## src/rtl/sdram_port_arbiter_pkg.sv

```systemverilog
// drfm_sdram_pkg: shared types and constants for the SDRAM master port arbiter
package drfm_sdram_pkg;
  typedef enum logic [1:0] {IDLE = 2'd0, WR_BURST = 2'd1, RD_BURST = 2'd2} arb_state_t;
  localparam int SDRAM_ADDR_W = 25;
  localparam int SDRAM_DATA_W = 16;
  localparam logic [1:0] SDRAM_BE_ALL = 2'b11;
endpackage

```

## src/rtl/sdram_rd_tracker.sv

```systemverilog
// sdram_rd_tracker: counts reads in flight, registers returned data, flags unexpected returns
module sdram_rd_tracker
  import drfm_sdram_pkg::*;
#(
  parameter int DATA_W          = SDRAM_DATA_W,
  parameter int MAX_OUTSTANDING = 16
) (
  input  logic              M100CLK,
  input  logic              reset,
  input  logic              issue,
  input  logic              rsp_valid,
  input  logic [DATA_W-1:0] rsp_data,
  output logic [4:0]        outstanding,
  output logic [4:0]        outstanding_next,
  output logic              can_issue,
  output logic [DATA_W-1:0] rd_data,
  output logic              rd_valid,
  output logic              rsp_err
);
  logic rsp_ok;
  // a return only counts when something is actually in flight
  always_comb begin
    rsp_ok           = rsp_valid && outstanding != '0;
    outstanding_next = outstanding + 5'(issue) - 5'(rsp_ok);
    can_issue        = outstanding < 5'(MAX_OUTSTANDING);
  end
  // in-flight count, one-stage response register and sticky error flag
  always_ff @(posedge M100CLK) begin
    if (reset) begin
      outstanding <= '0;
      rd_valid    <= 1'b0;
      rd_data     <= '0;
      rsp_err     <= 1'b0;
    end else begin
      outstanding <= outstanding_next;
      rd_valid    <= rsp_ok;
      if (rsp_ok) rd_data <= rsp_data;
      if (rsp_valid && outstanding == '0) rsp_err <= 1'b1;
    end
  end
endmodule

```

## src/rtl/sdram_port_arbiter.sv

```systemverilog
// sdram_port_arbiter: burst-based round-robin sharing of one SDRAM Avalon master between capture and playback
module sdram_port_arbiter
  import drfm_sdram_pkg::*;
#(
  parameter int ADDR_W          = SDRAM_ADDR_W,
  parameter int DATA_W          = SDRAM_DATA_W,
  parameter int MAX_BURST       = 8,
  parameter int MAX_OUTSTANDING = 16
) (
  input  logic              M100CLK,
  input  logic              reset,
  input  logic              wr_req,
  input  logic [ADDR_W-1:0] wr_addr,
  input  logic [DATA_W-1:0] wr_data,
  output logic              wr_ack,
  input  logic              rd_req,
  input  logic [ADDR_W-1:0] rd_addr,
  output logic              rd_ack,
  output logic [DATA_W-1:0] rd_data,
  output logic              rd_valid,
  output logic [ADDR_W-1:0] avm_address,
  output logic              avm_write,
  output logic              avm_read,
  output logic [DATA_W-1:0] avm_writedata,
  output logic [1:0]        avm_byteenable,
  input  logic              avm_waitrequest,
  input  logic [DATA_W-1:0] avm_readdata,
  input  logic              avm_readdatavalid,
  output logic [4:0]        outstanding,
  output logic [1:0]        owner,
  output logic              rsp_err
);
  arb_state_t state;
  logic [7:0] burst_cnt;
  logic       last_rd;
  logic       rd_eligible;
  logic       can_issue;
  logic       burst_last;
  logic [4:0] outstanding_next;

  assign owner          = state;
  assign avm_byteenable = SDRAM_BE_ALL;

  // command bus follows the current owner combinationally; a stall blocks the ack
  always_comb begin
    rd_eligible   = rd_req && can_issue;
    avm_write     = state == WR_BURST && wr_req;
    avm_read      = state == RD_BURST && rd_eligible;
    avm_address   = state == WR_BURST ? wr_addr : state == RD_BURST ? rd_addr : '0;
    avm_writedata = state == WR_BURST ? wr_data : '0;
    wr_ack        = avm_write && !avm_waitrequest;
    rd_ack        = avm_read && !avm_waitrequest;
    burst_last    = burst_cnt == 8'(MAX_BURST - 1);
  end

  // ownership FSM: ties go to whoever was not served last, bursts capped by beats and read credit
  always_ff @(posedge M100CLK) begin
    if (reset) begin
      state     <= IDLE;
      burst_cnt <= '0;
      last_rd   <= 1'b1;
    end else begin
      case (state)
        IDLE: begin
          burst_cnt <= '0;
          if (wr_req && (!rd_eligible || last_rd)) state <= WR_BURST;
          else if (rd_eligible) state <= RD_BURST;
        end
        WR_BURST: begin
          if (wr_ack) burst_cnt <= burst_cnt + 8'd1;
          if (!wr_req || (wr_ack && burst_last)) begin
            state   <= IDLE;
            last_rd <= 1'b0;
          end
        end
        RD_BURST: begin
          if (rd_ack) burst_cnt <= burst_cnt + 8'd1;
          if (!rd_req || (rd_ack && burst_last) || outstanding_next == 5'(MAX_OUTSTANDING)) begin
            state   <= IDLE;
            last_rd <= 1'b1;
          end
        end
        default: state <= IDLE;
      endcase
    end
  end

  sdram_rd_tracker #(
    .DATA_W         (DATA_W),
    .MAX_OUTSTANDING(MAX_OUTSTANDING)
  ) u_rd_tracker (
    .M100CLK         (M100CLK),
    .reset           (reset),
    .issue           (rd_ack),
    .rsp_valid       (avm_readdatavalid),
    .rsp_data        (avm_readdata),
    .outstanding     (outstanding),
    .outstanding_next(outstanding_next),
    .can_issue       (can_issue),
    .rd_data         (rd_data),
    .rd_valid        (rd_valid),
    .rsp_err         (rsp_err)
  );
endmodule

```

## config.mk

```make
export PLATFORM = asap7
export DESIGN_NAME = sdram_port_arbiter
export DESIGN_NICKNAME = d
export VERILOG_FILES = /design/src/rtl/sdram_port_arbiter_pkg.sv /design/src/rtl/sdram_rd_tracker.sv /design/src/rtl/sdram_port_arbiter.sv
export SDC_FILE = /design/constraint.sdc
export NUM_CORES = 1
export LEC_CHECK = 0
export BUFFER_PORTS_ARGS = -buffer_cell BUFx2_ASAP7_75t_R
export CORE_MARGIN = 2.5
export CORE_UTILIZATION = 37
export CORNER = BC
export DETAILED_ROUTE_END_ITERATION = 16
export PLACE_DENSITY = 0.71
export SLEW_MARGIN = 20
export SYNTH_ARGS = -nofsm -noshare
export SYNTH_HDL_FRONTEND = slang
export SYNTH_HIERARCHICAL = 1
export SYNTH_MINIMUM_KEEP_SIZE = 0
export SYNTH_SLANG_ARGS = --single-unit
```

## constraint.sdc

```tcl
# times in ps, capacitances in fF
create_clock -name M100CLK -period 430 [get_ports M100CLK]
set_clock_uncertainty 15 [all_clocks]
set_input_delay 86 -clock M100CLK [delete_from_list [all_inputs] [get_ports M100CLK]]
set_output_delay 86 -clock M100CLK [all_outputs]
set_load 10 [all_outputs]
```

# Yosys cells after proc, flatten, opt, wreduce, memory -nomap -nowiden
# Cells that the tools add are included.
# totals
reg_bits,34
latch_bits,0
mem_bits_rw,0
rom_bits,0
inputBits,88
mem_count,0
# op_classes
n_addsub,3
n_mul,0
n_div,0
order_cmp,1
n_eq_ne,9
n_shift,0
mux,14
bitwise,0
reduce_logical,26
# op_table
cell,count
$mux W25,2
$pmux W8 S3,1
$mux W16,1
$mux W8,2
$logic_and A1 B1 Y1,10
$reduce_and A3 Y1,3
$add A8 B1 Y8 const B,1
$eq A8 B3 Y1 const B,1
$mux W2,4
$pmux W2 S3,1
$add A5 B1 Y5,1
$eq A5 B5 Y1 const B,1
$logic_not A5 Y1,1
$lt A5 B5 Y1 const B,1
$reduce_bool A5 Y1,1
$sub A5 B1 Y5,1
$logic_not A1 Y1,4
$logic_or A1 B1 Y1,4
$ne A2 B1 Y1 const B,2
$ne A2 B2 Y1 const B,2
$ne A3 B3 Y1 const B,1
$reduce_bool A3 Y1,1
$eq A2 B1 Y1 const B,1
$eq A2 B2 Y1 const B,1
other kinds (4),5

# Depth between registers and ports, before layout
# Gate-level depths: netlist of run 1.
# logic_depth
depth_word,10
mapped_depth,14
depth_no_buf,14

# Hierarchy
# The synthesis of run 1 kept the hierarchy.
# modules_own_cells
module,n_inst,cells_per_inst,area_per_inst_um2,seq_area_each_um2
sdram_rd_tracker,1,121,15.703,6.707
sdram_port_arbiter,1,132,15.178,3.208

# Worst setup path after synthesis of run 1
# OpenSTA, ideal clock, no wires.
# synth_timing
path_type,input-to-reg
startpoint,input port rd_req
endpoint,register last_rd
setup_ps,15.2
arrival_ps,402.5
t_required_ps,399.8
slack_ps,-2.8
path_stages,13
path_buffers,0
path_cell_list,AND2x2 AND3x1 AND2x2 OR3x4 FAx1 AND4x2 AO21x1 XNOR2x2 INVx1 OR5x1 AO21x1 OA211x2 OAI21x1
# synth_via
elab_chain_len,9
word_cells_on_any_way,12
# synth_lines
element,line_no,rtl
from (decl),sdram_port_arbiter.sv:16,"input logic rd_req,"
$logic_and A1 B1 Y1,sdram_port_arbiter.sv:46,rd_eligible = rd_req && can_issue;
$logic_and A1 B1 Y1,sdram_port_arbiter.sv:48,avm_read = state == RD_BURST && rd_eligible;
net avm_read,sdram_port_arbiter.sv:23,"output logic avm_read,"
$logic_and A1 B1 Y1,sdram_port_arbiter.sv:52,rd_ack = avm_read && !avm_waitrequest;
net rd_ack,sdram_port_arbiter.sv:18,"output logic rd_ack,"
$add A5 B1 Y5,sdram_rd_tracker.sv:24,outstanding_next = outstanding + 5'(issue) - 5'(rsp_ok);
$sub A5 B1 Y5,sdram_rd_tracker.sv:24,
net outstanding_next[4],sdram_port_arbiter.sv:39,logic [4:0] outstanding_next;
$eq A5 B5 Y1,sdram_port_arbiter.sv:78,if (!rd_req || (rd_ack && burst_last) || outstanding_next == 5'(MAX_OUTSTANDING)) begin
$logic_or A1 B1 Y1,sdram_port_arbiter.sv:78,
$ne A2 B1 Y1 (no line),--,
$reduce_and A3 Y1 (no line),--,
to (signal assigned),sdram_port_arbiter.sv:61,last_rd <= 1'b1;
to (signal assigned),sdram_port_arbiter.sv:73,last_rd <= 1'b0;
to (signal assigned),sdram_port_arbiter.sv:80,last_rd <= 1'b1;
to (decl),sdram_port_arbiter.sv:35,logic last_rd;
# The timed path passes the listed nets, and every way through them passes these cells.
# A chain may end at the register's enable or synchronous reset.

# Worst setup path in the final report of run 1
# layout_timing
startpoint,register u_rd_tracker.outstanding[4]
endpoint,register last_rd
# layout_via
elab_chain_len,10
word_cells_on_any_way,14
# layout_lines
element,line_no,rtl
from (decl),sdram_rd_tracker.sv:13,"output logic [4:0] outstanding,"
from (signal assigned),sdram_rd_tracker.sv:35,outstanding <= outstanding_next;
$lt A5 B5 Y1,sdram_rd_tracker.sv:25,can_issue = outstanding < 5'(MAX_OUTSTANDING);
$logic_and A1 B1 Y1,sdram_port_arbiter.sv:46,
$logic_and A1 B1 Y1,sdram_port_arbiter.sv:48,
$logic_and A1 B1 Y1,sdram_port_arbiter.sv:52,
$add A5 B1 Y5,sdram_rd_tracker.sv:24,
$sub A5 B1 Y5 (*),sdram_rd_tracker.sv:24,
net outstanding_next[4],sdram_port_arbiter.sv:39,
$eq A5 B5 Y1 (*),sdram_port_arbiter.sv:78,
$logic_or A1 B1 Y1 (*),sdram_port_arbiter.sv:78,
$ne A2 B1 Y1 (no line) (*),--,
$reduce_and A3 Y1 (no line) (*),--,
# The timed path passes the listed nets; every way through them passes the cells marked *.

==> results of run 1 <==
[worst paths after layout]
path	start	endpoint	slack, ps	depth (start not counted)
worst max-delay path	u_rd_tracker/outstanding[4]$_SDFF_PP0_	last_rd$_SDFFE_PP1P_	69	13
worst min-delay path	last_rd$_SDFFE_PP1P_	last_rd$_SDFFE_PP1P_	36	3
worst max register to register	u_rd_tracker/outstanding[4]$_SDFF_PP0_	last_rd$_SDFFE_PP1P_	69	13
worst min register to register	last_rd$_SDFFE_PP1P_	last_rd$_SDFFE_PP1P_	36	3
[worst max-delay path, stage by stage (launching register included)]
cell and delay (ps):
DFFHQNx1 56, AND2x2 26, AND3x1 17, AND2x4 17, OR3x4 34, FAx1 29
AND4x2 29, AO21x1 13, XNOR2x2 22, INVx1 5, OR5x1 36, AO21x1 19
OA211x2 27, OAI21x1 9
[power by group through the flow]
stage	combinational (mW)	clock [mW]	sequential, mW
floorplan	0.348	0	0.203
global placement	0.412	0	0.206
detailed placement	0.413	0	0.207
CTS	0.414	0.0679	0.202
global route	0.425	0.0713	0.204
finish	0.409	0.0666	0.202
[sequential cells by signal (all words and copies together), names as in the netlist]
signal / flops
burst_cnt: 8
last_rd: 1
owner: 2
u_rd_tracker/outstanding: 5
u_rd_tracker/rd_data: 16
u_rd_tracker/rd_valid: 1
u_rd_tracker/rsp_err: 1
[routing by layer]
metal,track usage,routed length (um),up-vias
M7,0,0,-
M6,0,0,0
M5,0.0354,99,0
M4,0.0516,219,63
M3,0.106,403,218
M2,0.122,381,1420
M1,-,-,1172
[through the flow]
stage          std cells  power [mW]   util
4_1_cts              470       0.683  0.538
3_3_place_gp         462       0.618  0.530
6_report             470       0.678  0.538
5_1_grt              470       0.700  0.538
2_1_floorplan        254       0.551      -
3_5_place_dp         462       0.619  0.530
[placed cells by master (no fill, tap or decap), types with 3 or more instances in the layout]
cell type	netlist	layout
NOR2x1	5	5
AO22x1	25	25
OR3x1	3	3
AND3x1	24	24
DFFHQNx1	34	34
AND2x2	12	11
OA21x2	4	4
AND4x1	4	4
XNOR2x2	4	4
BUFx2	12	162
INVx1	41	41
OA211x2	21	21
NAND2x1	19	19
OAI21x1	7	7
AO21x1	10	10
[cells by family after synthesis]
kind of cell	after synthesis
and+or+nand+nor	83
AOI/OAI and AO/OA	71
buffers and inverters	59
DFF	34
xor gates and xnor gates	4
adders and majority gates	1
other	1
[final cells by class]
class	instances	area, um^2	share of cell area
Tap cell	66	1.92	0.0443
Tie cell	2	0.0875	0.00201
Timing Repair Buffer	159	11.6	0.267
Clock inverter	3	0.248	0.00570
Clock buffer	5	0.365	0.00838
Sequential cell	34	9.91	0.228
Multi-Input combinational cell	159	17.5	0.402
Inverter	42	1.85	0.0426
==> flow_summary.ini, run 1 <==
[run_status]
status = complete, no violations

[yosys]
synth.avg_cell_area_um2 = 0.122
synth_compound_area_frac = 0.276
synth_area_leaders = DFFHQNx1 (32%), AO22x1 (11%), OA211x2 (7.9%)
synth_comb_area_leader = compound AO/OA/AOI/OAI gates
ys_ff_latch = 34
synth_fa_ha_area_frac = 0.00661
synthCells = 253
synthArstFlopShare = 0
synth_most_common_cell = INVx1
synth_xor_area_frac = 0.0208
ys.flop_type = DFFHQNx1
synth_warnings = 33
yosysUniqueCellTypes = 34
synth-simple-area-share = 0.260
yosys.area.top_type = DFFHQNx1
seq_area_frac_synth = 0.321
netlist_area_um2 = 30.9
synth_top_area_share = 0.321
synthTopCellsByCount = INVx1 (41), DFFHQNx1 (34), AO22x1 (25)

[timing]
worstMarginPinSlew_ps = 107
tns_ps = 0
clock.fmax_mhz = 2770
maxSlewViolCount = 0
hold_viol = 0
layout_setup_ws_ps = 68.6
min_period_ps = 361
rsz0062_at_grt = no
hold_slack_ps = 36.0
slew_headroom = 0.666
post-route-period-util = 0.840
setup_viol_count_final = 0

[place]
dpl.hpwl_um = 954
place.gp.congestion = 0.541
pre_cts_ws_ps = 24.3
place_area_um2 = 42.9
io_buffers = 157

[clocking]
clockRootBuffer = BUFx2
clk_pin_slew_worst_paths_ps = 26
cts-resized-gates = 0
numCtsBuffers = 5
htree_num_levels = 2
post-cts-setup-buffers = 0
cts_max_path_buffers = 2
hold_buffers = 0
cts.sinks = 34
clkLatencyLatePin_ps = 39
cts_tree = done

[detailed_routing]
via_per_inst = 6.11
dr.pass1.iters = 3
drtAntennaViolNets = 0
drt_iter0_markers = 77
vias = 2873
avgRoutedWirePerCell_um = 2.35
drc = 0
routed_wl_um = 1100

[cells_and_area]
stdcell_area_um2 = 43.5
n_antenna_cell = 0
nets = 492
drive_gt1_frac = 0.545
nFillCells = 462
areaGrowthSynthToFinish_pct = 40.8

[floorplan]
ioPinCount = 160
die_area_um2 = 200
core-area_um2 = 80.8
die_w_um = 14.1
die_h_um = 14.1
rows = 33
start_util = 0.382

[worst_setup_path]
critPathMaxFanout = 6
end_kind = flop
critPathKind = flop to flop
crit_required_ps = 448
arrival_ps = 379
setup.worst_path.start_class = flop

[pwr]
vdd_drop_max_v = 0.00292
leakagePower_nw = 26.4
p_sw_frac = 0.493
seqPwrFrac = 0.298
pwr-share-clk = 0.098
p_per_area_nw_per_um2 = 15600
p_comb_frac = 0.604
p_int_mw = 0.344
switching_power_mw = 0.334

[global_route]
grt_pass1_wl_um = 1580
grt_pass1_vias = 2742
grt_overflow = 0
grt_max_degree = 34
grt_use_total = 0.0632

[worst_hold_path]
min_path_type = flop to flop

[flow_run]
drv_cap = 0
Power figures use the tool's default switching activity.
==> run 2, diff against run 1 <==
- clock period: 430 -> 360 ps (I/O delays scaled with it)
==> run 2 against run 1 <==
  * Clock-buffer cell count did not move
  * Routed wire length rose by 5.3%
  * Utilization rose by 1.4 points
  * Design area rose by 2.6%
  * Total power rose by 22%
  * Die area did not move
  * Global-route usage rose by 0.29 points
  * Critical path type is now input pin to flop
  * Largest cell class unchanged
  * Largest power group unchanged
==> flow_summary.ini, run 2 (synthesized netlist as in run 1, its figures left out) <==
[detailed_routing]
vias = 3083
via_per_inst = 6.41
dr.pass1.iters = 3
drc = 0
drt_iter0_markers = 73
routed_wl_um = 1160
avgRoutedWirePerCell_um = 2.42
drtAntennaViolNets = 0

[global_route]
grt_use_total = 0.0661
grt_overflow = 0
grt_util_m4 = 0.0349
use_m3 = 0.121
grt_pass1_wl_um = 1640
grt_busiest_layer = M3
grt_max_degree = 34
use_m2 = 0.106
grt_pass1_vias = 2959

[floorplan]
start_util = 0.382
core-area_um2 = 80.8
ioPinCount = 160
die_area_um2 = 200
rows = 33
die_h_um = 14.1
die_w_um = 14.1

[clocking]
cts.sinks = 34
clockRootBuffer = BUFx2
cts_max_path_buffers = 2
cts_tree = done
hold_buffers = 0
htree_num_levels = 2
clkLatencyLatePin_ps = 39
cts-resized-gates = 0
post-cts-setup-buffers = 0
clk_pin_slew_worst_paths_ps = 27
numCtsBuffers = 5

[worst_setup_path]
r2r_end = last_rd$_SDFFE_PP1P_
cpPeakStageDelay_ps = 32
arrival_ps = 351
crit_required_ps = 375
ff2ff_setup_slack_ps = 25
ff2ff_path_depth = 13
r2r-start = owner[1]$_SDFFE_PP0P_
path_cells = BUFx2, AND2x4, AND3x4, AND2x4, OR3x4, FAx1, AND4x2, AO21x1, XNOR2x2, INVx1, OR5x1, AO21x1, OA211x2, OAI21x1
critPathMaxFanout = 5
cp_slowest_cell = OR3x4
setup.worst_path.start_class = input pin
critPathKind = input pin to flop
end_kind = flop

[timing]
hold_viol = 0
post-route-period-util = 0.934
slew_headroom = 0.658
tns_ps = 0
rsz0062_at_grt = no
maxSlewViolCount = 0
clock.fmax_mhz = 2970
setup_viol_count_final = 0
min_period_ps = 336
worstMarginPinSlew_ps = 109

[cells_and_area]
regMostFlops = u_rd_tracker/rd_data
regArea_um2 = 9.91
fin_cells = 481
reg_top3 = u_rd_tracker/rd_data x16, burst_cnt x8, u_rd_tracker/outstanding x5
nets = 503
final_cell_mix = BUFx2 (162), INVx1 (41), DFFHQNx1 (34)
fin_util = 0.552
areaGrowthSynthToFinish_pct = 44.5
largest_register_ffs = 16
n_antenna_cell = 0
drive_gt1_frac = 0.559
nFillCells = 455
multi_input_area_um2 = 17.6
layout_commonest_cell = BUFx2

[place]
place.gp.congestion = 0.536
dp.cells = 473
io_buffers = 157
dpl.hpwl_um = 989

[pwr]
p_per_area_nw_per_um2 = 18600
p_comb_frac = 0.623
vdd_drop_max_v = 0.00377
p_sw_frac = 0.490
switching_power_mw = 0.406
p_int_mw = 0.423
total_power_mw = 0.828
leakagePower_nw = 27.6
seqPwrFrac = 0.279
pwr-share-clk = 0.098

[worst_hold_path]
min_path_type = input pin to flop
hold_depth = 2
min_from = reset
holdPathEnd = u_rd_tracker/outstanding[3]$_SDFF_PP0_

[flow_run]
drv_cap = 0

[run_status]
status = complete, no violations
-- run 2: routing by layer --
layer,wire (um),up-vias,share of wire
M6,0,0,0
M2,315,1470,0.27
M4,109,167,0.094
M3,488,252,0.42
M1,-,1194,-
M7,0,-,0
M5,249,0,0.21
-- run 2: worst max-delay path, delay by kind of cell --
kind,cells,cell delay [ps]
buffers and inverters,2,19
xor gates and xnor gates,1,22
adders and majority gates,1,26
and+or+nand+nor,6,141
AOI/OAI and AO/OA,4,69
-- run 2: worst max-delay path by stage --
stage / start / end / slack [ps] / depth (start not counted)
global placement: rd_req / last_rd$_SDFFE_PP1P_ / -16 / 14
global route: owner[1]$_SDFFE_PP0P_ / last_rd$_SDFFE_PP1P_ / 13 / 15
finish: rd_req / last_rd$_SDFFE_PP1P_ / 24 / 14
floorplan: rd_req / last_rd$_SDFFE_PP1P_ / -20 / 13
CTS: owner[1]$_SDFFE_PP0P_ / last_rd$_SDFFE_PP1P_ / 26 / 13
detailed placement: rd_req / last_rd$_SDFFE_PP1P_ / -20 / 14
-- run 2: area by class of cell --
class | count | share of cell area
inverters | 42 | 0.0415
clock buffers | 5 | 0.00817
flip-flops and latches | 34 | 0.222
well taps | 66 | 0.0431
repair buffers | 170 | 0.282
clock inverters | 3 | 0.00556
tie cells | 2 | 0.00196
multi-input cells | 159 | 0.395
-- run 2: metrics by stage --
stage	cell area (um^2)	hold slack (ps)	setup slack (ps)
after CTS	44.6	26.7	25.5
after floorplan	31.2	31.7	-20.4
after detailed placement	44.0	34.4	-19.5
after global placement	44.0	33.6	-15.8
final	44.6	27.7	23.8
after global routing	44.6	26.4	13.1
-- run 2: power by group through the flow --
stage | registers (mW) | logic [mW] | clock network (mW)
after floorplan | 0.242 | 0.417 | 0
after global placement | 0.237 | 0.516 | 0
after detailed placement | 0.237 | 0.518 | 0
after CTS | 0.231 | 0.520 | 0.0814
after global routing | 0.233 | 0.535 | 0.0864
final | 0.231 | 0.516 | 0.0811
==> run 3, diff against run 2 <==
- clock period: 360 -> 410 ps (I/O delays scaled with it)
==> run 3 against run 2 <==
  * Design area is 2.4% lower
  * Clock-buffer cell count up 2
  * First-iteration DRC count is 38% higher
  * Hold slack improved by 7.6 ps
  * Combinational power fell by 16%
  * Sequential power is 9.1% lower
  * Critical endpoint unchanged
  * Largest power group unchanged
==> flow_summary.ini, run 3 (synthesized netlist as in run 1, its figures left out) <==
[worst_setup_path]
setup.worst_path.start_class = input pin
end_kind = flop
critPathKind = input pin to flop
arrival_ps = 369
crit_required_ps = 423
critPathMaxFanout = 6

[clocking]
cts-resized-gates = 0
clkLatencyLatePin_ps = 38
numCtsBuffers = 5
cts_max_path_buffers = 2
clk_pin_slew_worst_paths_ps = 22
htree_num_levels = 2
clockRootBuffer = BUFx2
cts.sinks = 34
cts_tree = done
post-cts-setup-buffers = 0
hold_buffers = 0

[detailed_routing]
drtAntennaViolNets = 0
vias = 2929
drt_iter0_markers = 101
routed_wl_um = 1100
avgRoutedWirePerCell_um = 2.33
dr.pass1.iters = 4
via_per_inst = 6.22
wl_m2_um = 358
drc = 0
m3_length_um = 403
wl_m4_um = 220

[timing]
hold_viol = 0
min_period_ps = 356
post-route-period-util = 0.867
maxSlewViolCount = 0
slew_headroom = 0.664
setup_viol_count_final = 0
rsz0062_at_grt = no
tns_ps = 0
worstMarginPinSlew_ps = 107
clock.fmax_mhz = 2810
hold_slack_ps = 35.3

[global_route]
use_m3 = 0.103
use_m2 = 0.119
grt_pass1_vias = 2739
grt_use_total = 0.0630
grt_util_m4 = 0.0536
grt_pass1_wl_um = 1580
grt_max_degree = 34
grt_overflow = 0
grt_busiest_layer = M2

[cells_and_area]
nFillCells = 466
regArea_um2 = 9.91
n_antenna_cell = 0
areaGrowthSynthToFinish_pct = 41.0
largest_register_ffs = 16
drive_gt1_frac = 0.548
layout_commonest_cell = BUFx2
fin_util = 0.539
regMostFlops = u_rd_tracker/rd_data
final_cell_mix = BUFx2 (164), INVx1 (41), DFFHQNx1 (34)
nets = 493
reg_top3 = u_rd_tracker/rd_data x16, burst_cnt x8, u_rd_tracker/outstanding x5
multi_input_area_um2 = 17.5

[pwr]
p_comb_frac = 0.610
p_int_mw = 0.364
leakagePower_nw = 26.5
pwr-share-clk = 0.094
switching_power_mw = 0.345
p_per_area_nw_per_um2 = 16300
p_sw_frac = 0.487
seqPwrFrac = 0.296
total_power_mw = 0.709
vdd_drop_max_v = 0.00290

[floorplan]
core-area_um2 = 80.8
die_w_um = 14.1
rows = 33
ioPinCount = 160
die_h_um = 14.1
die_area_um2 = 200
start_util = 0.382

[worst_hold_path]
min_path_type = flop to flop

[place]
place.gp.congestion = 0.533
io_buffers = 157
dpl.hpwl_um = 945

[flow_run]
drv_cap = 0

[run_status]
status = complete, no violations
-- run 3: cell count changes in the layout (fill, tap and decap cells not counted) --
cell and change:
AND3x4 -1, AND3x2 +1, AND2x4 -1, BUFx2 +2, INVx3 -1, INVx5 -1, AND2x2 +1, BUFx3 -10
-- run 3: through the flow --
step                      area, um^2  std cells  worst slack, ps
final                           43.6        471             54.4
after global routing            43.6        471             48.5
after CTS                       43.6        471             55.8
after detailed placement        43.0        463             12.3
after global placement          43.0        463             14.4
after floorplan                 31.0        254             6.11
-- run 3: layer usage --
metal	part of all wire	up-vias
M4	0.20	71
M1	-	1174
M3	0.37	242
M7	0	-
M6	0	0
M5	0.10	0
M2	0.33	1442
-- run 3: final timing paths --
check / from / slack, ps / cells after the start / end
min: last_rd$_SDFFE_PP1P_ / 35 / 3 / last_rd$_SDFFE_PP1P_
min reg2reg: last_rd$_SDFFE_PP1P_ / 35 / 3 / last_rd$_SDFFE_PP1P_
max: rd_req / 54 / 14 / last_rd$_SDFFE_PP1P_
max reg2reg: u_rd_tracker/outstanding[3]$_SDFF_PP0_ / 67 / 11 / last_rd$_SDFFE_PP1P_
-- run 3: cell type report --
| type | count | share of cell area |
|---|---|---|
| clock buffer | 7 | 0.0117 |
| timing repair buffer | 160 | 0.269 |
| tie | 2 | 0.00201 |
| clock inverter | 1 | 0.00167 |
| tap | 66 | 0.0442 |
| inverter | 42 | 0.0425 |
| multi-input combinational | 159 | 0.401 |
| sequential | 34 | 0.228 |
-- run 3: power by group through the flow --
stage                     Clock, mW  Combinational (mW)  Sequential [mW]
after floorplan                   0               0.365            0.213
after global placement            0               0.436            0.214
after detailed placement          0               0.436            0.215
after CTS                    0.0680               0.437            0.210
after global routing         0.0723               0.450            0.212
final                        0.0667               0.433            0.210
-- run 3: critical path, cell delays in order --
cell	delay [ps]
BUFx2	13
AND2x2	18
AND3x2	16
AND2x4	16
OR3x4	34
FAx1	30
AND4x2	29
AO21x1	13
XNOR2x2	22
INVx1	5
OR5x1	35
AO21x1	19
OA211x2	27
OAI21x1	9
